===== src/rtl/cube0414_pkg.sv =====
// Shared definitions for the LED cube RAM read/write path.
package cube0414_pkg;

  localparam int unsigned LAYERS  = 8;
  localparam int unsigned PIXELS  = 64;
  localparam int unsigned DATA_W  = 24;
  localparam int unsigned ADDR_W  = $clog2(PIXELS);
  localparam int unsigned LAYER_W = $clog2(LAYERS);
  localparam int unsigned IDX_W   = LAYER_W + ADDR_W;

  // Host command bytes understood by the SPI-side RAM writer.
  localparam logic [7:0] CUBE0414_ADDR_WR = 8'hcc;
  localparam logic [7:0] CUBE0414_DATA_WR = 8'hda;

  // Read-engine states.
  typedef enum logic [2:0] {
    StIdle,
    StFetch,
    StWait,
    StHold,
    StDone
  } rd_state_e;

  // Advance a one-hot layer select to the next layer.
  function automatic logic [LAYERS-1:0] layer_rotl(input logic [LAYERS-1:0] sel);
    return {sel[LAYERS-2:0], sel[LAYERS-1]};
  endfunction

endpackage


===== src/rtl/ram_layer_mux.sv =====
// One-hot layer select to a single DATA_W word from the concatenated layer read data.
module ram_layer_mux
  import cube0414_pkg::*;
(
  input  logic [LAYERS-1:0]        layer_sel_i,
  input  logic [LAYERS*DATA_W-1:0] ram_rd_data_i,
  output logic [DATA_W-1:0]        data_o
);

  // AND-OR select; an all-zero select yields zero.
  always_comb begin
    data_o = '0;
    for (int k = 0; k < int'(LAYERS); k++) begin
      if (layer_sel_i[k]) begin
        data_o = data_o | ram_rd_data_i[k*DATA_W +: DATA_W];
      end
    end
  end

endmodule


===== src/rtl/ram_com_rd.sv =====
// Frame-read engine: scans all layers and addresses, reads the layer RAMs and streams each
// pixel to the serializer over valid/ready, then pulses frame_done_out.
module ram_com_rd
  import cube0414_pkg::*;
#(
  parameter int unsigned RD_LATENCY = 1  // 1..3
) (
  input  logic                     clk_in,
  input  logic                     rst_in,
  input  logic                     read_en_in,
  output logic                     ram_rd_en_out,
  output logic [ADDR_W-1:0]        ram_rd_addr_out,
  output logic [LAYERS-1:0]        layer_sel_out,
  input  logic [LAYERS*DATA_W-1:0] ram_rd_data_in,
  output logic [DATA_W-1:0]        pixel_data_out,
  output logic                     pixel_valid_out,
  input  logic                     pixel_ready_in,
  output logic [IDX_W-1:0]         pixel_idx_out,
  output logic                     frame_done_out,
  output logic                     busy_out
);

  localparam logic [LAYERS-1:0]  FirstLayerSel = LAYERS'(1);
  localparam logic [ADDR_W-1:0]  LastAddr      = ADDR_W'(PIXELS - 1);
  localparam logic [LAYER_W-1:0] LastLayer     = LAYER_W'(LAYERS - 1);
  localparam logic [1:0]         WaitLast      = 2'(RD_LATENCY - 1);

  rd_state_e           state_q, state_d;
  logic [ADDR_W-1:0]   addr_q, addr_d;
  logic [LAYER_W-1:0]  layer_q, layer_d;
  logic [LAYERS-1:0]   layer_sel_q, layer_sel_d;
  logic [DATA_W-1:0]   pixel_q, pixel_d;
  logic [1:0]          wait_cnt_q, wait_cnt_d;
  logic                restart_q, restart_d;
  logic [DATA_W-1:0]   mux_data;
  logic                last_pixel;

  ram_layer_mux u_layer_mux (
    .layer_sel_i   (layer_sel_q),
    .ram_rd_data_i (ram_rd_data_in),
    .data_o        (mux_data)
  );

  assign last_pixel = (layer_q == LastLayer) && (addr_q == LastAddr);

  // Next-state logic: frame scan, read-latency wait, handshake and restart bookkeeping.
  always_comb begin
    state_d     = state_q;
    addr_d      = addr_q;
    layer_d     = layer_q;
    layer_sel_d = layer_sel_q;
    pixel_d     = pixel_q;
    wait_cnt_d  = wait_cnt_q;
    restart_d   = restart_q;

    // A start request during an active frame is remembered, never acted on mid-frame.
    if (read_en_in && (state_q inside {StFetch, StWait, StHold})) begin
      restart_d = 1'b1;
    end

    unique case (state_q)
      StIdle: begin
        if (read_en_in) begin
          state_d     = StFetch;
          addr_d      = '0;
          layer_d     = '0;
          layer_sel_d = FirstLayerSel;
        end
      end
      StFetch: begin
        state_d    = StWait;
        wait_cnt_d = '0;
      end
      StWait: begin
        if (wait_cnt_q == WaitLast) begin
          pixel_d = mux_data;
          state_d = StHold;
        end else begin
          wait_cnt_d = wait_cnt_q + 2'd1;
        end
      end
      StHold: begin
        if (pixel_ready_in) begin
          if (last_pixel) begin
            state_d = StDone;
          end else begin
            state_d = StFetch;
            if (addr_q == LastAddr) begin
              addr_d      = '0;
              layer_d     = layer_q + LAYER_W'(1);
              layer_sel_d = layer_rotl(layer_sel_q);
            end else begin
              addr_d = addr_q + ADDR_W'(1);
            end
          end
        end
      end
      StDone: begin
        addr_d  = '0;
        layer_d = '0;
        // A start arriving in this very cycle counts as a pending restart.
        if (restart_q || read_en_in) begin
          state_d     = StFetch;
          restart_d   = 1'b0;
          layer_sel_d = FirstLayerSel;
        end else begin
          state_d     = StIdle;
          layer_sel_d = '0;
        end
      end
      default: begin
        state_d = StIdle;
      end
    endcase
  end

  // State and datapath registers with synchronous reset.
  always_ff @(posedge clk_in) begin
    if (rst_in) begin
      state_q     <= StIdle;
      addr_q      <= '0;
      layer_q     <= '0;
      layer_sel_q <= '0;
      pixel_q     <= '0;
      wait_cnt_q  <= '0;
      restart_q   <= 1'b0;
    end else begin
      state_q     <= state_d;
      addr_q      <= addr_d;
      layer_q     <= layer_d;
      layer_sel_q <= layer_sel_d;
      pixel_q     <= pixel_d;
      wait_cnt_q  <= wait_cnt_d;
      restart_q   <= restart_d;
    end
  end

  // Outputs decoded from the state register; counters drive address and index directly.
  always_comb begin
    ram_rd_en_out   = (state_q == StFetch);
    pixel_valid_out = (state_q == StHold);
    frame_done_out  = (state_q == StDone);
    busy_out        = (state_q != StIdle);
    ram_rd_addr_out = addr_q;
    layer_sel_out   = layer_sel_q;
    pixel_data_out  = pixel_q;
    pixel_idx_out   = {layer_q, addr_q};
  end

endmodule


===== config.mk =====
export PLATFORM = asap7
export DESIGN_NAME = ram_com_rd
export DESIGN_NICKNAME = d
export VERILOG_FILES = /design/src/rtl/cube0414_pkg.sv /design/src/rtl/ram_layer_mux.sv /design/src/rtl/ram_com_rd.sv
export SDC_FILE = /design/constraint.sdc
export NUM_CORES = 1
export LEC_CHECK = 0
export BUFFER_PORTS_ARGS = -buffer_cell BUFx4_ASAP7_75t_R
export CORE_MARGIN = 1
export CORE_UTILIZATION = 41
export CORNER = TC
export DETAILED_ROUTE_END_ITERATION = 8
export PLACE_DENSITY = 0.88
export SLEW_MARGIN = 5
export SYNTH_ARGS = -nofsm -noshare
export SYNTH_HDL_FRONTEND = slang
export SYNTH_SLANG_ARGS = --single-unit
export TNS_END_PERCENT = 1

===== constraint.sdc =====
# times in ps, capacitances in fF
create_clock -name clk_in -period 280 [get_ports clk_in]
set_input_delay 28 -clock clk_in [delete_from_list [all_inputs] [get_ports clk_in]]
set_output_delay 28 -clock clk_in [all_outputs]
set_load 1 [all_outputs]

==> results of run 1 <==
## logic make-up after synthesis
logic type	count (synthesis)	synth area share, %
AO/OA/AOI/OAI	131	34.11
buffers and inverters	94	11.72
flip-flops	47	27.55
AND/OR/NAND/NOR	135	26.61
## power by group
part | internal, mW | switching [mW]
Clock | 0.0540 | 0.0626
Combinational | 0.147 | 0.0904
Sequential | 0.227 | 0.0150
Total | 0.428 | 0.168
## Yosys cell counts, drive strengths merged
master	instances	share of area (%)
AO22	82	22
INV	55	5.0
DFFHQN	47	28
BUF	39	6.8
NAND2	35	7.1
AND3	29	5.1
OR4	28	6.0
AO221	18	5.3
OR3	18	3.2
AO21	10	1.8
OR5	9	2.1
AO32	6	1.5
NOR2	5	1.0
AND2	4	0.70
OA21	4	0.82
AND4	3	0.62
OAI21	3	0.70
OR2	3	0.53
AOI211	2	0.70
AOI21	2	0.47
OA211	2	0.47
AOI22	1	0.29
NOR3	1	0.32
OA221	1	0.47
## metal layers
metal | track usage (%) | wire length, um
M4 | 6.198 | 323
M5 | 5.116 | 161
M2 | 26.29 | 568
M3 | 26.07 | 846
M7 | 0 | 0
M6 | 0 | 0
## state kept, by name, indices dropped and copies added (netlist names)
signal           cells
layer_q              3
restart_q            1
layer_sel_out        8
pixel_data_out      24
ram_rd_addr_out      6
wait_cnt_q           2
state_q              3
## worst paths after layout
path	cells past startpoint	startpoint	endpoint
min reg2reg	2	layer_sel_out[0]	layer_sel_out[1]
max reg2reg	5	state_q[1]	pixel_data_out[17]
min	2	rst_in	ram_rd_addr_out[5]
max	5	state_q[1]	pixel_data_out[17]
## critical path, delay by kind of cell, from the launching register on
kind / cells / cell delay, ps
flip-flops: 1 / 72
AND/OR/NAND/NOR: 3 / 114
buffers and inverters: 2 / 76
## final cells by class
type | instances | area share (%)
Multi-Input combinational cell | 266 | 39.15
Timing Repair Buffer | 272 | 35.77
Sequential cell | 47 | 17.77
Inverter | 55 | 3.211
Tap cell | 80 | 3.022
Clock buffer | 7 | 1.076
## layout by cell type (no fill, tap or decap), drive strengths merged, types with 3 or more instances in the layout
cell type	count
AND2	4
AND3	29
AND4	3
AO21	10
AO22	82
AO221	18
AO32	6
BUF	279
DFFHQN	47
INV	55
NAND2	35
NOR2	5
OA21	4
OAI21	3
OR2	3
OR3	18
OR4	28
OR5	9
## timing repair
action,CTS,global route
pin swaps,0,0
setup endpoints to repair,1,9
resized for setup,1,2
## per-stage QoR
step	setup slack (ps)	hold WS, ps	util (%)	TNS [ps]
finish	8.585	3.779	65.21	0
global route	3.372	2.730	65.21	0
CTS	4.501	3.845	65.18	0
detailed placement	-0.7860	64.91	64.47	-1.574
global placement	5.274	63.66	64.47	0
floorplan	11.56	52.41	-	0
==> run summary, run 1 <==
Syn-to-layout area delta: 55.19%
Worst path required time: 334 ps
Slew @ Worst Pin: 86.77 ps
Vias in the first global route: 5252
Data arrival, critical path: 325 ps
Worst Setup Start Kind: flip-flop
Clock slew seen by the registers of the worst setup and hold paths: 27 ps
FP Rows: 40
Total wire length: 1899 um
Crit path time final: 271.4 ps
Most used cell, CP: BUFx3
Status: complete, no violations
Fin Clk Skew: 4.003 ps
CTS Buf Count: 5
Nets: 843
Max Clock Freq: 3.684 GHz
Routed len/inst: 2.612 um
Diodes inserted: 0
DR vias: 5417
Internal reg-to-reg setup slack: 9 ps
CTS sink cnt: 47
Slew Viols, Final: 0
Rel. slew slack: 72.88%
Io pins: 247
DRC: 0
Mapped Area: 49.75 um^2
Pin count of the biggest net entering global routing: 37
Cell Area, Placed: 76.33 um^2
Slowest cell on crit path: DFFHQNx1
Footprint of the multi-input gates: 30.22 um^2
Critical Path Max Stage Delay: 72 ps
Die width: 13.02 um
Final Power: 595.8 uW
Inst Count DP: 720
Post-Syn Instances: 407
Cts hold-fix bufs: 0
Static Leak: 78.20 nW
Die area: 169.4 um^2
Setup violators final: 0
GP Congestion: 0.5484
Clk root buf: BUFx4
CP max FO: 20
Maxcap violations: 0
Final Cycle Share: 96.93%
PortBufs: 246
RSZ-0062 raised after global routing: no
Core area: 118.4 um^2
Fin. Hold Viols: 0
Syn_area_per_cell: 0.1222 um^2
Register area: 13.72 um^2
Mean number of vias per cell: 7.451
Share of cells above drive strength 1: 49.30%
TritonCTS clock tree: done
FF+latch count, synth: 47
CP cell instances: BUFx3 -> OR4x1 -> BUFx3 -> OR5x1 -> AND3x1
Latest clock arrival within the worst-skew pair: 58 ps
Fillers: 618
Sequential-to-total area share from yosys stat: 27.55%
Ys Warns: 1
Post-route ant nets: 0
Peak VDD IR: 3726 uV
Die height: 13.02 um
Mapped Nets: 603
First-pass GRT wire length: 2757 um
Finished Layout Cells: 727
Distinct cells, synth: 35
GRT overflow: 0
Setup CP Type: reg -> reg
All-Layer GR Usage: 12.99%
Clock Tree Buf Depth: 2
DR pass1 iterations: 4
Hold crit path type: in -> reg
Starting DRT DRC Count: 79
Power density over the cells: 7717 nW/um^2
Worst setup EP type: flip-flop
Setup Fix Bufs, Post-CTS: 0
Htree depth: 2
Initial Util: 42.02%
Design Area, Final: 77.20 um^2
Dpl hpwl: 1539 um
(Power assumes the default switching activity.)
==> inputs of run 2 (changes only) <==
--- a/config.mk
+++ b/config.mk
@@ -7,10 +7,11 @@
 export LEC_CHECK = 0
 export BUFFER_PORTS_ARGS = -buffer_cell BUFx4_ASAP7_75t_R
 export CORE_MARGIN = 1
-export CORE_UTILIZATION = 41
+export CORE_UTILIZATION = 25
 export CORNER = TC
 export DETAILED_ROUTE_END_ITERATION = 8
-export PLACE_DENSITY = 0.88
+export PLACE_DENSITY = 0.63
+export SKIP_CTS_REPAIR_TIMING = 1
 export SLEW_MARGIN = 5
 export SYNTH_ARGS = -nofsm -noshare
 export SYNTH_HDL_FRONTEND = slang
==> run summary, run 2 (same netlist as run 1, synthesis figures left out) <==
DR vias: 5365 (-0.96%)
Vias in the first global route: 5245 (-0.13%)
CP max FO: 32 (+60%)
Power density over the cells: 7691 nW/um^2 (-0.34%)
Pre-CTS setup slack: 6.855 ps (+7.641 ps)
Static Leak: 79.19 nW (+1.3%)
Critical Path Max Stage Delay: 75 ps (+3 ps)
Sw frac: 28.45% (+0.26 points)
GRT M2 Usage: 19.33% (-7.0 points)
Io pins: 247 (unchanged)
Clk root buf: BUFx4
M4 Use GR: 4.005% (-2.2 points)
Clock slew seen by the registers of the worst setup and hold paths: 27 ps (about the same)
CTS sink cnt: 47 (unchanged)
Initial Util: 25.73% (-16 points)
TritonCTS clock tree: done
Maxcap violations: 0 (unchanged)
DRC: 0 (unchanged)
Mean number of vias per cell: 7.125 (-4.4%)
Slew Viols, Final: 0 (unchanged)
Share of cells above drive strength 1: 49.31% (about the same)
Htree depth: 2 (unchanged)
Core area: 193.3 um^2 (+63%)
Most used cell, CP: OR4x1
Data arrival, critical path: 328 ps (+3 ps)
Diodes inserted: 0 (unchanged)
CP cell instances: BUFx3 -> OR4x1 -> BUFx6f -> OR4x1 -> AND3x1
Global Route M3 Usage: 15.90% (-10 points)
Cell Area, Placed: 77.41 um^2 (+1.4%)
Clock power share: 20.4% (+0.8 points)
Max FFs per register: 24 (unchanged)
Die width: 16.11 um (+24%)
Hold crit path type: in -> reg
Die area: 259.4 um^2 (+53%)
Most frequent cells in the layout: BUFx4, AO22x1, INVx1
Final worst slack: 8.810 ps (+0.2246 ps)
Fin. Hold Viols: 0 (unchanged)
Commonest non-fill, non-tap cell in the layout: BUFx4
Grt peak-use layer: M2
First-pass GRT wire length: 2907 um (+5.4%)
PortBufs: 246 (unchanged)
Syn-to-layout area delta: 57.44%
Design Area, Final: 78.32 um^2 (+1.5%)
Crit path time final: 271.2 ps (-0.2246 ps)
Dpl hpwl: 1533 um (-0.36%)
Slowest cell on crit path: DFFHQNx1
Routed len/inst: 2.596 um (-0.61%)
Net Sw Power: 171.4 uW (+2.1%)
Rel. slew slack: 65.93% (-7.0 points)
Clock Tree Buf Depth: 2 (unchanged)
DR pass1 iterations: 4 (unchanged)
Final Cycle Share: 96.85% (about the same)
Nets: 846 (+0.36%)
GP Congestion: 0.6320 (+15%)
Max Clock Freq: 3.687 GHz (about the same)
CTS Buf Count: 5 (unchanged)
Setup CP Type: reg -> reg
All-Layer GR Usage: 8.856% (-4.1 points)
Status: complete, no violations
Post-route ant nets: 0 (unchanged)
Latest clock arrival within the worst-skew pair: 59 ps (about the same)
RSZ-0062 raised after global routing: no
Peak VDD IR: 2418 uV (-35%)
Worst path required time: 337 ps (+3 ps)
Fillers: 950 (+54%)
Fin Clk Skew: 3.638 ps (-0.3651 ps)
FP Rows: 51 (+28%)
Pin count of the biggest net entering global routing: 37 (unchanged)
Die height: 16.11 um (+24%)
GRT overflow: 0 (unchanged)
Setup violators final: 0 (unchanged)
Slew @ Worst Pin: 109.0 ps (+22.26 ps)
Power share of the combinational group: 39.8% (about the same)
Total wire length: 1955 um (+2.9%)
Seq pwr share: 39.7% (-0.9 points)
Worst setup EP type: flip-flop
Starting DRT DRC Count: 90 (+14%)
Setup TNS: 0 ps (unchanged)
Hold slack: 3.668 ps (-0.1107 ps)
Worst Setup Start Kind: flip-flop
Cell Int Power: 430.9 uW (+0.74%)
## run 2: cell count changes in the layout (fill, tap and decap cells not counted), sizes merged
cell / previous run / this run
BUF: 279 / 282
INV: 55 / 56
## run 2: path summary, 6_finish.rpt
| check | start | end | slack, ps | cells after the start |
|---|---|---|---|---|
| max | state_q[1] | pixel_data_out[9] | 9 | 5 |
| min | rst_in | ram_rd_addr_out[5] | 4 | 2 |
| max reg2reg | state_q[1] | pixel_data_out[9] | 9 | 5 |
| min reg2reg | layer_sel_out[0] | layer_sel_out[1] | 65 | 2 |
## run 2: critical path, delay by kind of cell (launching register included)
kind | cells | cell delay (ps)
simple gates | 3 | 112
flops | 1 | 75
buf+inv | 2 | 70
## run 2: cell type report
cell class | instances | area [um^2] | share of cell area [%]
clock inverter | 1 | 0.07290 | 0.09308
multi-input combinational | 266 | 30.22 | 38.59
sequential | 47 | 13.71 | 17.50
timing repair buffer | 275 | 28.05 | 35.82
clock buffer | 7 | 0.8311 | 1.061
tap | 102 | 2.974 | 3.797
inverter | 55 | 2.464 | 3.146
## run 2: power by group through the flow
stage,clock (mW),combinational [mW],sequential (mW)
after CTS,0.126,0.241,0.240
final,0.123,0.240,0.239
after global placement,0,0.238,0.248
after global routing,0.133,0.251,0.240
after detailed placement,0,0.240,0.248
after floorplan,0,0.127,0.246
## run 2: through the flow
step	power, mW	instances	util [%]
6_report	0.6024	753	40.51
5_1_grt	0.6237	753	40.51
4_1_cts	0.6061	753	40.51
3_5_place_dp	0.4882	745	40.04
3_3_place_gp	0.4866	745	40.04
2_1_floorplan	0.3737	407	-
## run 2: layer usage
metal  routed length (um)  vias up  part of all wire (%)
M1                      -     2017                     -
M2                    685     2741                    35
M3                    820      473                    42
M4                    278      134                    14
M5                    172        0                   8.8
M6                      0        0                     0
M7                      0        -                     0
==> inputs of run 3 (changes only) <==
--- a/config.mk
+++ b/config.mk
@@ -10,7 +10,7 @@
 export CORE_UTILIZATION = 25
 export CORNER = TC
 export DETAILED_ROUTE_END_ITERATION = 8
-export PLACE_DENSITY = 0.63
+export PLACE_DENSITY = 0.61
 export SKIP_CTS_REPAIR_TIMING = 1
 export SLEW_MARGIN = 5
 export SYNTH_ARGS = -nofsm -noshare
==> constraint.sdc (replaced) <==
# times in ps, capacitances in fF
create_clock -name clk_in -period 345 [get_ports clk_in]
set_input_delay 34.5 -clock clk_in [delete_from_list [all_inputs] [get_ports clk_in]]
set_output_delay 34.5 -clock clk_in [all_outputs]
set_load 1 [all_outputs]
==> run summary, run 3 (same netlist as run 1, synthesis figures left out) <==
Power density over the cells: 6297 nW/um^2 (-18%)
Initial Util: 25.73% (unchanged)
Fillers: 950 (unchanged)
Slowest cell on crit path: INVx1
Crit path depth: 3 (-2)
GP Congestion: 0.5774 (-8.6%)
Crit path time final: 294.9 ps
CTS Buf Count: 5 (unchanged)
Nets: 834 (-1.4%)
M3 wire len: 820 um (unchanged)
Share of cells above drive strength 1: 48.20% (-1.1 points)
Routed len/inst: 2.672 um (+2.9%)
Clk root buf: BUFx4
PortBufs: 246 (unchanged)
Die height: 16.11 um (unchanged)
FF-to-FF Start: state_q[1]
Worst Setup Start Kind: flip-flop
Post-route ant nets: 0 (unchanged)
Pre-CTS setup slack: 57.19 ps (+50.34 ps)
Die area: 259.4 um^2 (unchanged)
All-Layer GR Usage: 9.041% (+0.19 points)
Register area: 13.71 um^2 (unchanged)
First-pass GRT wire length: 2949 um (+1.4%)
Buf/Inv on CP: 3 (+1)
Hold crit path type: in -> reg
Clock Tree Buf Depth: 2 (unchanged)
Total wire length: 1980 um (+1.3%)
Htree depth: 2 (unchanged)
Worst reg2reg path depth: 4 (-1)
Final worst slack: 50.12 ps (+41.31 ps)
Diodes inserted: 0 (unchanged)
Clock slew seen by the registers of the worst setup and hold paths: 27 ps (about the same)
Most frequent cells in the layout: BUFx4, AO22x1, INVx1
CTS sink cnt: 47 (unchanged)
Final Cycle Share: 85.47%
Latest clock arrival within the worst-skew pair: 60 ps (about the same)
Commonest non-fill, non-tap cell in the layout: BUFx4
M2 Wirelength: 727 um (+6.1%)
DR pass1 iterations: 3 (-1)
DR vias: 5348 (-0.32%)
Max Clock Freq: 3.391 GHz
Fin. Hold Viols: 0 (unchanged)
Slew Viols, Final: 0 (unchanged)
Design Area, Final: 76.81 um^2 (-1.9%)
Worst hold stages: 2 (unchanged)
CP cell instances: INVx1 -> BUFx3 -> BUFx4
CP startpoint: layer_sel_out[5]
Cell Area, Placed: 75.95 um^2 (-1.9%)
Vias in the first global route: 5180 (-1.2%)
Peak VDD IR: 1918 uV (-21%)
TritonCTS clock tree: done
Core area: 193.3 um^2 (unchanged)
WL M4: 269 um (-3.2%)
GRT overflow: 0 (unchanged)
Core Util, Final: 39.73% (-0.78 points)
Crit path max-delay family: buffers and inverters
FP Rows: 51 (unchanged)
Setup TNS: 0 ps (unchanged)
Maxcap violations: 0 (unchanged)
RSZ-0062 raised after global routing: no
Dpl hpwl: 1552 um (+1.3%)
Die width: 16.11 um (unchanged)
HP Start: rst_in
Worst setup EP type: output pin
Mean number of vias per cell: 7.217 (+1.3%)
Pin count of the biggest net entering global routing: 30 (-19%)
Setup CP Type: reg -> out
Io pins: 247 (unchanged)
Critical Path Max Stage Delay: 67 ps (-8 ps)
Data arrival, critical path: 260 ps (-67 ps)
Status: complete, no violations
Fin Clk Skew: 3.508 ps (-0.1308 ps)
Starting DRT DRC Count: 125 (+39%)
Static Leak: 75.58 nW (-4.6%)
Worst path required time: 311 ps (-26 ps)
Slew @ Worst Pin: 158.4 ps (+49.38 ps)
Max FFs per register: 24 (unchanged)
Footprint of the multi-input gates: 30.21 um^2 (about the same)
Setup violators final: 0 (unchanged)
Syn-to-layout area delta: 54.40%
CP max FO: 20 (-38%)
DRC: 0 (unchanged)
Rel. slew slack: 50.50% (-15 points)
## run 3: cell count changes in the layout (fill, tap and decap cells not counted)
cell    delta
BUFx6f     -7
BUFx3      -5
BUFx2      +2
AO22x1     +1
AO22x2     -1
BUFx4f     -1
INVx3      -1
## run 3: power breakdown
group	switching [mW]	internal, mW	total, mW	leakage (nW)
logic	0.0706	0.117	0.188	64.1
clock network	0.0547	0.0442	0.0989	1.04
registers	0.0130	0.184	0.197	10.4
total	0.138	0.345	0.484	75.6
## run 3: final cells by class
| type | instances | share of cell area (%) |
|---|---|---|
| Sequential cell | 47 | 17.84 |
| Timing Repair Buffer | 263 | 34.62 |
| Multi-Input combinational cell | 266 | 39.33 |
| Tap cell | 102 | 3.872 |
| Clock buffer | 8 | 1.120 |
| Inverter | 55 | 3.208 |
## run 3: routing by layer
metal,GRT usage (%),share of wire [%],up-vias
M7,0,0,-
M6,0,0,0
M5,4.233,8.2,0
M4,4.245,14,137
M3,15.92,41,468
M2,20.28,37,2750
M1,-,-,1993
## run 3: path summary, 6_finish.rpt
kind / to / slack (ps)
setup / recovery: layer_sel_out[5] / 50
hold / removal: ram_rd_addr_out[5] / 9
setup reg to reg: layer_sel_out[5] / 58
hold reg to reg: layer_sel_out[1] / 61
## run 3: through the flow
step	total power [mW]	cells	hold slack, ps
3_3_place_gp	0.3909	733	62.81
2_1_floorplan	0.3033	407	58.91
4_1_cts	0.4868	741	8.464
3_5_place_dp	0.3922	733	64.08
5_1_grt	0.5022	741	7.599
6_report	0.4837	741	9.342
